### src/rtl/fifo_wr_arbiter.sv
// -----------------------------------------------------------------------------
// fifo_wr_arbiter
// Shares the single write port of the 16-deep async FIFO between NREQ
// requesters in the iWCLK domain. A round-robin arbiter picks one owner. That
// owner then keeps the port until it flags last, reaches MAXBURST beats, or
// drops its request. Writes are held off while the FIFO reports full.
//
// Ports
//   iWCLK   write-domain clock
//   iWRST   asynchronous active-high reset
//   iREQ    per-requester valid
//   iLAST   per-requester last-of-burst qualifier (valid with iREQ)
//   iDAT    requester k word on bits [k*DATAWIDTH +: DATAWIDTH]
//   oGNT    per-requester ready; transfer = iREQ[k] & oGNT[k]
//   iFULL   FIFO full flag (registered, iWCLK domain)
//   oWDAT   FIFO write data (don't-care while oWINC=0)
//   oWINC   FIFO write increment, one word per high cycle
//   oBUSY   high while a burst is granted
//   oOWNER  index of the current or most recent owner
// -----------------------------------------------------------------------------
module fifo_wr_arbiter #(
  parameter int DATAWIDTH = 8,
  parameter int NREQ      = 4,
  parameter int IDXW      = 2,
  parameter int MAXBURST  = 4
) (
  input  logic                      iWCLK,
  input  logic                      iWRST,
  input  logic [NREQ-1:0]           iREQ,
  input  logic [NREQ-1:0]           iLAST,
  input  logic [NREQ*DATAWIDTH-1:0] iDAT,
  output logic [NREQ-1:0]           oGNT,
  input  logic                      iFULL,
  output logic [DATAWIDTH-1:0]      oWDAT,
  output logic                      oWINC,
  output logic                      oBUSY,
  output logic [IDXW-1:0]           oOWNER
);

  localparam int CNTW = 4;

  typedef enum logic {ST_IDLE, ST_BURST} state_t;

  state_t          state_q, state_d;
  logic [IDXW-1:0] owner_q, owner_d;
  logic [IDXW-1:0] ptr_q,   ptr_d;
  logic [CNTW-1:0] cnt_q,   cnt_d;

  logic            busy;
  logic            own_req;
  logic            xfer;
  logic [IDXW-1:0] pick;
  logic            pick_vld;
  logic [IDXW-1:0] idx;

  assign busy    = (state_q == ST_BURST);
  assign own_req = iREQ[owner_q];
  // The FIFO full flag lags a write by one cycle. The FIFO gates that edge
  // internally, so only the registered flag is used here.
  assign xfer    = busy & own_req & ~iFULL;

  // Round-robin search starting at ptr+1. The loop runs from the farthest
  // offset down to the nearest one, so the nearest requester is written last
  // and wins. Offset NREQ truncates to ptr itself, which makes ptr the
  // lowest-priority candidate.
  always_comb begin
    pick     = '0;
    pick_vld = 1'b0;
    idx      = '0;
    for (int i = NREQ; i >= 1; i--) begin
      idx = ptr_q + IDXW'(i);
      if (iREQ[idx]) begin
        pick     = idx;
        pick_vld = 1'b1;
      end
    end
  end

  always_comb begin
    oGNT = '0;
    if (busy) oGNT[owner_q] = ~iFULL;
  end

  assign oWINC  = xfer;
  assign oWDAT  = iDAT[owner_q*DATAWIDTH +: DATAWIDTH];
  assign oBUSY  = busy;
  assign oOWNER = owner_q;

  always_comb begin
    state_d = state_q;
    owner_d = owner_q;
    ptr_d   = ptr_q;
    cnt_d   = cnt_q;
    case (state_q)
      ST_IDLE: begin
        if (pick_vld) begin
          owner_d = pick;
          cnt_d   = '0;
          state_d = ST_BURST;
        end
      end
      ST_BURST: begin
        if (!own_req) begin
          // Abandon: no transfer this cycle; the owner drops to lowest priority.
          state_d = ST_IDLE;
          ptr_d   = owner_q;
        end else if (xfer) begin
          cnt_d = cnt_q + CNTW'(1);
          // Last and MAXBURST on the same beat produce a single exit.
          if (iLAST[owner_q] || (cnt_d == CNTW'(MAXBURST))) begin
            state_d = ST_IDLE;
            ptr_d   = owner_q;
          end
        end
      end
      default: state_d = ST_IDLE;
    endcase
  end

  always_ff @(posedge iWCLK or posedge iWRST) begin
    if (iWRST) begin
      state_q <= ST_IDLE;
      owner_q <= '0;
      ptr_q   <= IDXW'(NREQ - 1);
      cnt_q   <= '0;
    end else begin
      state_q <= state_d;
      owner_q <= owner_d;
      ptr_q   <= ptr_d;
      cnt_q   <= cnt_d;
    end
  end

endmodule

### config.mk
export PLATFORM = asap7
export DESIGN_NAME = fifo_wr_arbiter
export DESIGN_NICKNAME = d
export VERILOG_FILES = /design/src/rtl/fifo_wr_arbiter.sv
export SDC_FILE = /design/constraint.sdc
export NUM_CORES = 1
export LEC_CHECK = 0
export ABC_CLOCK_PERIOD_IN_PS = 225
export BUFFER_PORTS_ARGS = -buffer_cell BUFx3_ASAP7_75t_R
export CORE_ASPECT_RATIO = 0.75
export CORE_UTILIZATION = 45
export CORNER = BC
export CTS_CLUSTER_SIZE = 10
export DETAILED_ROUTE_END_ITERATION = 8
export PLACE_DENSITY = 0.9
export SYNTH_ARGS = -nofsm -noshare
export SYNTH_HDL_FRONTEND = slang
export SYNTH_SLANG_ARGS = --single-unit
### constraint.sdc
# times in ps, capacitances in fF
create_clock -name iWCLK -period 225 [get_ports iWCLK]
set_input_delay 45 -clock iWCLK [delete_from_list [all_inputs] [get_ports iWCLK]]
set_output_delay 45 -clock iWCLK [all_outputs]
set_load 1 [all_outputs]
# Yosys cells after proc, flatten, opt, wreduce, memory -nomap -nowiden
# Index checks and enable logic that the tools add are counted.
[word_totals]
regBits = 9
inputBits = 43
output_inout_bits = 16
word_cells = 66
[op_classes]
add_sub_neg = 4
n_lt_le_gt_ge = 6
n_eq_ne = 6
shifts = 1
muxes = 35
bitwise_logic = 5
n_reduce_logical = 5
[ops]
columns = ["op", "count"]
rows = [
  ["indexed part select 32 x 6 -> 8 bit", 1],
  ["2-to-1 mux 4 bit", 4],
  ["< comparator 2 x 3 -> 1 bit (second input constant)", 5],
  ["2-to-1 mux 1 bit", 15],
  ["2-to-1 mux 2 bit", 7],
  ["binary-select mux 1 bit (select 2 bit)", 6],
  ["one-hot mux 4 bit (2 select lines)", 1],
  ["!= test 2 bit (second input constant)", 3],
  ["AND reduction 3 bit", 2],
  ["adder 2 bit (second input constant)", 2],
  ["adder 4 x 1 -> 4 bit (second input constant)", 1],
  ["AND 4 bit", 1],
  ["equality test 4 x 3 -> 1 bit (second input constant)", 1],
  ["!= test 2 x 1 -> 1 bit (second input constant)", 2],
  ["adder 2 x 1 -> 2 bit (second input constant)", 1],
  ["AND 1 bit", 2],
  ["demux 1 bit (select 2 bit)", 1],
  [">= comparator 2 x 1 -> 1 bit (second input constant)", 1],
  ["NOT 1 bit", 2],
  ["one-hot mux 1 bit (2 select lines)", 1],
  ["AND reduction 2 bit", 1],
  ["logical AND 1 bit", 1],
  ["logical OR 1 bit", 1],
]

# Depth between registers and ports, before layout
# Gate-level depths: netlist of run 1.
[logic_depth]
word_depth = 8
depth_mapped = 7
mapped_depth_nobuf = 5

# Worst setup path after synthesis of run 1
# No wires, ideal clock.
[synth_path]
path_kind = "reg2out"
start = "reg owner_q[0] (netlist: oOWNER[0])"
end = "out oWDAT[0]"
arrival_time_ps = 143.5
required_time_ps = 180.0
setup_slack_ps = 36.5
stages_incl_launch_ff = 7
path_buffers = 3
cell_sequence = "DFFASRHQNx1 > BUFx6f > INVx1 > BUFx2 > BUFx2 > AO21x1 > OA21x2"
[synth_via]
elab_chain_len = 1
[synth_lines]
columns = ["element", "line_no", "source"]
rows = [
  ["start, declared", "45", "logic [IDXW-1:0] owner_q, owner_d;"],
  ["start signal, assigned", "128", "owner_q <= owner_d;"],
  ["indexed part select 32 x 6 -> 8 bit", "85", "assign oWDAT = iDAT[owner_q*DATAWIDTH +: DATAWIDTH];"],
  ["end, declared", "34", "output logic [DATAWIDTH-1:0] oWDAT,"],
]
# No other way between the ends.

# Worst setup path after layout of run 1
[layout_path]
start = "reg owner_q[0] (netlist: oOWNER[0])"
end = "out oWINC"
[layout_via]
elab_chain_len = 4
[layout_lines]
columns = ["element", "line_no", "source"]
rows = [
  ["binary-select mux 1 bit (select 2 bit)", "57", "assign own_req = iREQ[owner_q];"],
  ["2-to-1 mux 1 bit (implied by the code)", "57", ""],
  ["AND 1 bit (2 in a row)", "60", "assign xfer = busy & own_req & ~iFULL;"],
  ["end, declared", "35", "output logic oWINC,"],
]
# No other way between the ends. The select of a mux whose other input is x is not followed.

==> metrics.md, run 1 <==
| Metric | Value |
|---|---|
| Status | `finished, violations left` |
| Failing checks | `setup timing` |
| Ys Warns | `1` |
| Largest net degree at the start of global routing | `28` |
| FF-to-FF Start | `oOWNER[0]` |
| Postcts setup bufs | `0` |
| Post-Syn Area | `14.6 um2` |
| Most frequent cells in the layout | `BUFx3 (62), AO21x1 (23), AND2x2 (19)` |
| Critical R2R Capture | `ptr_q[1]` |
| CP Launch Type | `flop` |
| Worst path bufs/invs | `3` |
| Die Width | `8.58 um` |
| PD cells | `34400 nW/um2` |
| Ranking of synthesized cells by area | `DFFASRHQNx1 (23%), AO21x1 (14%), AND2x2 (11%)` |
| Crit share post-route | `100%` |
| Vias in the first global route | `1413` |
| P_leak | `13.0 nW` |
| Worst setup EP type | `output port` |
| Worst EP required | `180 ps` |
| First drt pass iteration count | `2` |
| Pre-CTS setup slack | `23.8 ps` |
| M2 WL | `128 um` |
| Max Root-Sink Buffers | `2` |
| Htree depth | `1` |
| M3 WL | `169 um` |
| Count of final setup violators | `1` |
| Die Y | `6.93 um` |
| Critical path data arrival time | `180 ps` |
| Drt drc | `0` |
| Drt wl/cell | `1.54 um` |
| Die area | `59.4 um2` |
| Final Wtd Congestion | `0.491` |
| Crit-path max cell delay | `50 ps` |
| Worst Hold Class | `input pin to asynchronous set/reset pin` |
| Top delay family on crit path | `flip-flops` |
| Slowest-stage cell, CP | `DFFASRHQNx1` |
| CTS tree | `built` |
| CTS Hold Bufs | `0` |
| First-pass GRT wire length | `593 um` |
| Worst Tran Pin Value | `60.1 ps` |
| Share of layout cells above drive strength 1 | `57.6%` |
| Via count | `1480` |
| Syn_area_per_cell | `0.108 um2` |
| Port bufs | `58` |
| Antenna Nets Post-Route | `0` |
| Non-filler cells, final | `237` |
| Yosys top cell area share | `23.4%` |
| Initial DRC count | `15` |
| Number of fill cells in the layout | `175` |
| Worst clock skew | `1.75 ps` |
| GRT Util Overall | `7.65%` |
| Reg2reg path depth | `6` |
| Total clock sinks | `9` |
| Io pins | `59` |
| Yosys reg bits | `9` |
| Setup TNS | `-0.0657 ps` |
| Crit-path cells | `BUFx6f -> NAND2x1 -> OA211x2 -> OR3x1 -> INVx2 -> BUFx3` |
| Worst-path fanout max | `14` |
| Total congestion overflow | `0` |
| Starting density of the core | `48.7%` |
| Cts bufs inserted | `3` |
| RSZ-0062 raised after global routing | `true` |
| Clock root buffer master | `BUFx2` |
| Most common cell after layout, fill and taps aside | `BUFx3` |
| Slew HR | `81.2%` |
| Reg2Reg Setup Slack | `26 ps` |
| Core footprint | `30.0 um2` |
| Worst-path clk slew | `13 ps` |
| Max cap viols | `0` |
| Wire length on M4 | `35 um` |
| Area growth syn-to-layout | `45.5%` |
| Ant diodes | `0` |
| Slew Limit Fails | `0` |
| Fraction of the yosys area taken by sequential cells | `23.4%` |
| Vias per inst | `6.24` |
| DRT Wirelength | `366 um` |
| Synth area leader | `DFFASRHQNx1` |
| Clock Latency Late Sink | `29 ps` |
| Final net count | `247` |
| Final count of hold timing violations | `0` |
| Synth unique cells | `24` |
| WS Path Type | `flop to output port` |
| Crit path time final | `225 ps` |
| DPL Wire Length | `310 um` |
| Num rows | `17` |
| F_max | `4440 MHz` |
| Gate Count Post-Synth | `135` |
| Worst vdd ir | `0.00781 V` |
| # placed instances | `232` |
| Setup WS post-layout | `-0.0657 ps` |
==> stage by stage <==
stage	cell area, um2	utilization (%)	hold WS (ps)	total power, mW
finish	21.2	70.8	26.0	0.730
global route	21.2	70.8	25.3	0.760
CTS	21.1	70.5	26.0	0.727
detailed placement	20.8	69.3	45.5	0.678
global placement	20.8	69.3	44.7	0.670
floorplan	14.9	-	42.4	0.541
==> metal layers <==
layer	GRT usage [%]	share of wire, %	vias up
M4	2.93	9.6	42
M3	13.9	46	108
M5	4.58	9.0	0
M6	0	0	0
M2	16.3	35	743
M1	-	-	587
M7	0	0	-
==> synthesized netlist by cell type (all sizes together) <==
master and instances:
AO32 2, AND2 19, OR2 9, OR4 1
BUF 9, AOI21 3, OR3 6, AND3 6
OA211 5, AND4 1, OA21 12, AO21 23
AO221 1, OAI21 3, NAND2 4, TIEHI 1
NOR2 5, AO22 1, DFFASRHQN 9, INV 14
AOI211 1
==> area by class of cell <==
| class | count | area, um2 | share of cell area, % |
|---|---|---|---|
| Clock buffer | 4 | 0.292 | 1.37 |
| Inverter | 14 | 0.642 | 3.02 |
| Multi-Input combinational cell | 102 | 9.71 | 45.7 |
| Sequential cell | 9 | 3.41 | 16.1 |
| Tap cell | 34 | 0.991 | 4.67 |
| Tie cell | 9 | 0.394 | 1.85 |
| Timing Repair Buffer | 65 | 5.79 | 27.3 |
==> where the power goes <==
group	switching [mW]	internal, mW	total, mW
clock network	0.0215	0.0235	0.0450
registers	0.0328	0.0934	0.126
logic	0.234	0.325	0.559
==> sequential cells by signal, indices dropped and copies added, names as in the netlist <==
register and cells:
cnt_q 4, oOWNER 2, ptr_q 2, oBUSY 1
==> cells by family (layout without fill, tap and decap cells) <==
logic type | Yosys count | in the layout | share of synthesized area, %
other | 1 | 9 | 0.300
flip-flops | 9 | 9 | 23.4
AND/OR/NAND/NOR | 51 | 51 | 30.9
AO/OA/AOI/OAI | 51 | 51 | 35.7
buffers and inverters | 23 | 83 | 9.79
==> what timing repair did <==
item | 4_1_cts | 5_1_grt
resized for setup | 3 | 1
endpoints found under the setup margin | 9 | 9
cloned | 0 | 1
hold endpoints to repair | 0 | 0
==> worst max-delay path by stage <==
stage / startpoint / cells past startpoint / endpoint
final: oOWNER[0] / 6 / oWINC
after global routing: oOWNER[0] / 6 / oWINC
after CTS: oOWNER[0] / 6 / oWDAT[2]
after detailed placement: oOWNER[0] / 7 / cnt_q[2]
after global placement: oOWNER[0] / 7 / cnt_q[2]
after floorplan: oOWNER[0] / 6 / oWDAT[0]
==> worst reg2reg max path: cells and delay by family, from the launching register on <==
kind,cells,stage delay (ps)
flip-flops,1,51
buffers and inverters,1,31
AND/OR/NAND/NOR,1,21
AO/OA/AOI/OAI,4,84
Note: power is estimated with default switching activity, not from simulation.
==> run 2: changes to the inputs <==
--- a/config.mk
+++ b/config.mk
@@ -5,6 +5,7 @@
 export SDC_FILE = /design/constraint.sdc
 export NUM_CORES = 1
 export LEC_CHECK = 0
+export ABC_AREA = 1
 export ABC_CLOCK_PERIOD_IN_PS = 225
 export BUFFER_PORTS_ARGS = -buffer_cell BUFx3_ASAP7_75t_R
 export CORE_ASPECT_RATIO = 0.75
@@ -12,7 +13,7 @@
 export CORNER = BC
 export CTS_CLUSTER_SIZE = 10
 export DETAILED_ROUTE_END_ITERATION = 8
-export PLACE_DENSITY = 0.9
+export PLACE_DENSITY = 0.87
 export SYNTH_ARGS = -nofsm -noshare
 export SYNTH_HDL_FRONTEND = slang
 export SYNTH_SLANG_ARGS = --single-unit
==> metrics.md, run 2 <==
| Metric | Value |
|---|---|
| Worst setup EP type | `output port` |
| Critical path data arrival time | `175 ps` |
| Main flop type after synthesis | `DFFASRHQNx1` |
| First-pass GRT wire length | `611 um` |
| Worst Hold Class | `input pin to asynchronous set/reset pin` |
| Ranking of synthesized cells by area | `DFFASRHQNx1 (20%), NAND2x1 (9.8%), NAND2x2 (8.6%)` |
| Most common cell after layout, fill and taps aside | `BUFx3` |
| Vias in the first global route | `1407` |
| Worst-path clk slew | `13 ps` |
| Crit share post-route | `97.7%` |
| DRT Wirelength | `394 um` |
| CTS tree | `built` |
| F_max | `4550 MHz` |
| Io pins | `59` |
| Top cells by instance count after synthesis | `NAND2x1 (19), NOR2x1 (15), INVx1 (12)` |
| WS Path Type | `flop to output port` |
| Slew HR | `81.6%` |
| GRT Util Overall | `7.32%` |
| Non-filler cells, final | `251` |
| Yosys reg bits | `9` |
| Die area | `66.4 um2` |
| Area growth syn-to-layout | `42.6%` |
| Htree depth | `1` |
| Worst clock skew | `1.77 ps` |
| Final Wtd Congestion | `0.514` |
| Port bufs | `58` |
| Worst setup path start | `oOWNER[0]` |
| Tot Pwr | `935 uW` |
| Synth area leader | `DFFASRHQNx1` |
| Synth unique cells | `28` |
| Share of layout cells above drive strength 1 | `52.6%` |
| Number of fill cells in the layout | `192` |
| Clock root buffer master | `BUFx2` |
| Most frequent cells in the layout | `BUFx3 (65), NAND2x1 (19), NOR2x1 (15)` |
| Die Y | `7.31 um` |
| Area of the multi-input gates | `11.9 um2` |
| Crit path time final | `220 ps` |
| Worst vdd ir | `0.00764 V` |
| Drt wl/cell | `1.57 um` |
| Initial DRC count | `23` |
| P_leak | `14.6 nW` |
| Yosys top cell area share | `20.2%` |
| # placed instances | `238` |
| Worst Tran Pin Value | `58.9 ps` |
| Starting density of the core | `47.0%` |
| PD cells | `38800 nW/um2` |
| Core footprint | `36.0 um2` |
| CTS Hold Bufs | `0` |
| Via count | `1480` |
| Count of final setup violators | `0` |
| Syn_area_per_cell | `0.123 um2` |
| Worst EP required | `180 ps` |
| Ys Warns | `1` |
| Cts bufs inserted | `3` |
| Antenna Nets Post-Route | `0` |
| Ys async rst share | `100%` |
| Setup TNS | `0 ps` |
| Max cap viols | `0` |
| First drt pass iteration count | `3` |
| Slowest-stage cell, CP | `DFFASRHQNx1` |
| CP Launch Type | `flop` |
| Worst path bufs/invs | `3` |
| Fraction of the yosys area taken by sequential cells | `20.2%` |
| Leading cell type by number of instances after synthesis | `NAND2x1` |
| Total congestion overflow | `0` |
| Largest register FFs | `4` |
| Final count of hold timing violations | `0` |
| RSZ-0062 raised after global routing | `false` |
| Die Width | `9.08 um` |
| Ant diodes | `0` |
| Final net count | `257` |
| Largest net degree at the start of global routing | `12` |
| Vias per inst | `5.90` |
| Most flops, register | `cnt_q` |
| Crit-path cells | `BUFx6f -> INVx3 -> NOR2x1 -> AO22x1 -> AO221x1 -> BUFx3` |
| Sequential Area | `3.41 um2` |
| Critical R2R Capture | `cnt_q[1]` |
| Reg2Reg Setup Slack | `24 ps` |
| Num rows | `19` |
| Reg2reg path depth | `9` |
| Clock Latency Late Sink | `28 ps` |
| Max Root-Sink Buffers | `2` |
| Gate Count Post-Synth | `138` |
| Top delay family on crit path | `compound AO/OA/AOI/OAI gates` |
| Final core occ | `67.0%` |
| Slew Limit Fails | `0` |
| FF-to-FF Start | `ptr_q[0]` |
| Status | `completed` |
| Total clock sinks | `9` |
| Hold slack | `26.9 ps` |
| Worst-path fanout max | `5` |
| Post-Syn Area | `16.9 um2` |
| DPL Wire Length | `331 um` |
| Crit-path max cell delay | `42 ps` |
| Drt drc | `0` |
[run 2: changes by cell type after synthesis, sizes merged, moves of 5 or more]
cell / change
NAND2: +25
AO21: -22
NOR2: +14
AND2: -7
AO22: +7
AO221: +7
OA21: -7
OAI21: +7
OR2: -7
OR3: -6
OA211: -5
[run 2: worst max-delay path by stage]
stage	to	cells after the start	slack [ps]
after floorplan	oWDAT[0]	5	30
after global placement	oWINC	6	13
after detailed placement	oWINC	6	11
after CTS	oWINC	8	2
after global routing	oWINC	7	0.7
final	oWDAT[7]	6	5
[run 2: kinds of logic (layout without fill, tap and decap cells)]
kind of cell | after synthesis | in the layout | synth area share, %
AOI/OAI and AO/OA | 41 | 41 | 30.3
and+or+nand+nor | 64 | 65 | 38.4
buffers and inverters | 22 | 88 | 10.0
other | 1 | 9 | 0.259
DFF | 9 | 9 | 20.2
xor gates and xnor gates | 1 | 1 | 0.948
[run 2: layout make-up]
cell class | count | share of cell area (%)
clock buffers | 4 | 1.21
inverters | 17 | 4.23
multi-input cells | 107 | 49.4
flip-flops and latches | 9 | 14.1
well taps | 38 | 4.59
tie cells | 9 | 1.63
repair buffers | 67 | 24.8
[run 2: metal layers]
metal	routed length, um	up-vias	global-route usage, %
M1	-	602	-
M2	148	759	17.7
M3	163	102	13.1
M4	69	17	3.61
M5	12	0	1.44
M6	0	0	0
M7	0	-	0
[run 2: worst register-to-register path, stage by stage, from the launching register on]
cell	delay, ps
DFFASRHQNx1	39
BUFx3	27
INVx11	15
NAND2x2	12
NAND2x2	11
NAND2x1	17
OAI21x1	20
NAND2x2	28
NAND2x1	13
OAI21x1	7
[run 2: repair_timing]
item | in CTS | in global routing
gates cloned | 0 | 1
pin swaps | 0 | 3
hold endpoints to repair | 0 | 0
setup endpoints to repair | 9 | 1
gates resized for setup | 1 | 0
setup buffers | 5 | 3
[run 2: per-stage QoR]
| stage | area, um2 | setup WS (ps) |
|---|---|---|
| floorplan | 17.3 | 30.3 |
| global placement | 22.9 | 13.0 |
| detailed placement | 22.9 | 11.0 |
| CTS | 23.8 | 1.66 |
| global route | 24.1 | 0.700 |
| finish | 24.1 | 5.25 |
[run 2: report_power, final]
group          total [mW]  internal [mW]  switching [mW]
Combinational       0.767          0.356           0.411
Clock              0.0433         0.0235          0.0198
Sequential          0.125         0.0959          0.0287
==> run 3: changes to the inputs <==
--- a/config.mk
+++ b/config.mk
@@ -6,14 +6,14 @@
 export NUM_CORES = 1
 export LEC_CHECK = 0
 export ABC_AREA = 1
-export ABC_CLOCK_PERIOD_IN_PS = 225
+export ABC_CLOCK_PERIOD_IN_PS = 200
 export BUFFER_PORTS_ARGS = -buffer_cell BUFx3_ASAP7_75t_R
 export CORE_ASPECT_RATIO = 0.75
-export CORE_UTILIZATION = 45
+export CORE_UTILIZATION = 44
 export CORNER = BC
 export CTS_CLUSTER_SIZE = 10
 export DETAILED_ROUTE_END_ITERATION = 8
-export PLACE_DENSITY = 0.87
+export PLACE_DENSITY = 0.89
 export SYNTH_ARGS = -nofsm -noshare
 export SYNTH_HDL_FRONTEND = slang
 export SYNTH_SLANG_ARGS = --single-unit
==> constraint.sdc (replaced) <==
# times in ps, capacitances in fF
create_clock -name iWCLK -period 200 [get_ports iWCLK]
set_input_delay 40 -clock iWCLK [delete_from_list [all_inputs] [get_ports iWCLK]]
set_output_delay 40 -clock iWCLK [all_outputs]
set_load 1 [all_outputs]
==> metrics.md, run 3 (synthesized netlist as in run 2, its figures left out) <==
| Metric | Value |
|---|---|
| F_max | `4550 MHz` |
| Wire length on M4 | `50 um` |
| Port bufs | `58` |
| Worst-path clk slew | `13 ps` |
| Vias per inst | `5.71` |
| Failing checks | `setup timing` |
| Die Width | `9.16 um` |
| M2 WL | `175 um` |
| Worst Hold Class | `input pin to asynchronous set/reset pin` |
| Drt wl/cell | `1.58 um` |
| Worst setup EP type | `output port` |
| WS Path Type | `flop to output port` |
| Slowest-stage cell, CP | `DFFASRHQNx1` |
| Ant diodes | `0` |
| CTS tree | `built` |
| M3 WL | `158 um` |
| Io pins | `59` |
| First-pass GRT wire length | `645 um` |
| Num rows | `19` |
| Antenna Nets Post-Route | `0` |
| Htree depth | `1` |
| Cts bufs inserted | `3` |
| Crit-path max cell delay | `59 ps` |
| Worst EP required | `160 ps` |
| Crit share post-route | `110%` |
| Starting density of the core | `46.3%` |
| Slew Limit Fails | `0` |
| Drt drc | `0` |
| Critical path data arrival time | `180 ps` |
| Total congestion overflow | `0` |
| Most frequent cells in the layout | `BUFx3 (70), NAND2x1 (19), NOR2x1 (15)` |
| Die area | `67.5 um2` |
| Setup WS post-layout | `-19.6 ps` |
| Worst clock skew | `1.46 ps` |
| GRT Util Overall | `7.55%` |
| Crit-path cells | `INVx3 -> NOR2x2 -> AOI22x1 -> NAND2x1 -> NAND2x2 -> INVx1 -> BUFx3` |
| DRT Wirelength | `402 um` |
| Worst vdd ir | `0.00924 V` |
| Worst Tran Pin Value | `58.1 ps` |
| Most flops, register | `cnt_q` |
| Reg2Reg Setup Slack | `-9 ps` |
| Initial DRC count | `35` |
| Via count | `1455` |
| Clock root buffer master | `BUFx2` |
| Total clock sinks | `9` |
| Area growth syn-to-layout | `44.3%` |
| Vias in the first global route | `1413` |
| Tot Pwr | `1.07 mW` |
| Reg2reg path depth | `10` |
| Max Root-Sink Buffers | `2` |
| Status | `finished, violations left` |
| Max cap viols | `0` |
| Most common cell after layout, fill and taps aside | `BUFx3` |
| PD cells | `43900 nW/um2` |
| Core footprint | `36.6 um2` |
| CP Launch Type | `flop` |
| Slew HR | `81.8%` |
| Final Wtd Congestion | `0.514` |
| DPL Wire Length | `338 um` |
| First drt pass iteration count | `3` |
| P_leak | `14.8 nW` |
| Worst-path fanout max | `6` |
| RSZ-0062 raised after global routing | `true` |
| Share of layout cells above drive strength 1 | `53.5%` |
| Final net count | `261` |
| CTS Hold Bufs | `0` |
| Count of final setup violators | `13` |
| Number of fill cells in the layout | `206` |
| Die Y | `7.37 um` |
| Final count of hold timing violations | `0` |
| Pre-CTS setup slack | `5.36 ps` |
| Clock Latency Late Sink | `28 ps` |
| Largest register FFs | `4` |
| Largest net degree at the start of global routing | `12` |
| Crit path time final | `220 ps` |
-- run 3: cell type report --
class	count	area, um2	area share [%]
flip-flops and latches	9	3.41	14.0
multi-input cells	107	11.9	48.8
clock buffers	4	0.292	1.19
inverters	17	1.02	4.18
tie cells	9	0.394	1.61
well taps	38	1.11	4.54
repair buffers	71	6.27	25.7
-- run 3: final timing paths --
path / to / start
setup / recovery: oWINC / oOWNER[0]
hold / removal: cnt_q[0] / iWRST
setup reg to reg: ptr_q[1] / oOWNER[1]
hold reg to reg: cnt_q[1] / cnt_q[1]
max in group asynchronous: ptr_q[0] / iWRST
min in group iWCLK: cnt_q[1] / cnt_q[1]
-- run 3: worst max-delay path, delay by kind of cell, from the launching register on --
| family | cells | cell delay [ps] |
|---|---|---|
| buf+inv | 3 | 38 |
| flops | 1 | 59 |
| compound gates | 1 | 13 |
| simple gates | 3 | 40 |
-- run 3: what timing repair did --
action                                  in CTS  in global routing
pin swaps                                    5                  6
gates cloned                                 1                  0
endpoints found under the setup margin      10                 15
setup buffers                                2                  3
gates resized for setup                      0                  1
-- run 3: per-stage QoR --
| step | cells | hold slack, ps | area (um2) | util, % | setup TNS, ps |
|---|---|---|---|---|---|
| after floorplan | 146 | 37.5 | 17.3 | - | 0 |
| after global routing | 255 | 21.4 | 24.4 | 66.7 | -282 |
| after detailed placement | 245 | 44.8 | 23.5 | 64.4 | 0 |
| final | 255 | 21.6 | 24.4 | 66.7 | -197 |
| after CTS | 252 | 22.0 | 24.1 | 65.9 | -202 |
| after global placement | 245 | 43.8 | 23.5 | 64.4 | 0 |
-- run 3: metal layers --
layer,part of all wire (%),track usage (%),vias to the layer above
M1,-,-,610
M7,0,0,-
M6,0,0,0
M5,4.5,2.46,0
M3,39,13.4,90
M4,12,3.07,18
M2,44,17.9,737
-- run 3: power by group --
part	internal [mW]	leakage [nW]	switching, mW	total [mW]
Sequential	0.108	1.01	0.0417	0.150
Clock	0.0264	0.174	0.0225	0.0489
Combinational	0.416	13.6	0.457	0.872
Total	0.550	14.8	0.521	1.07
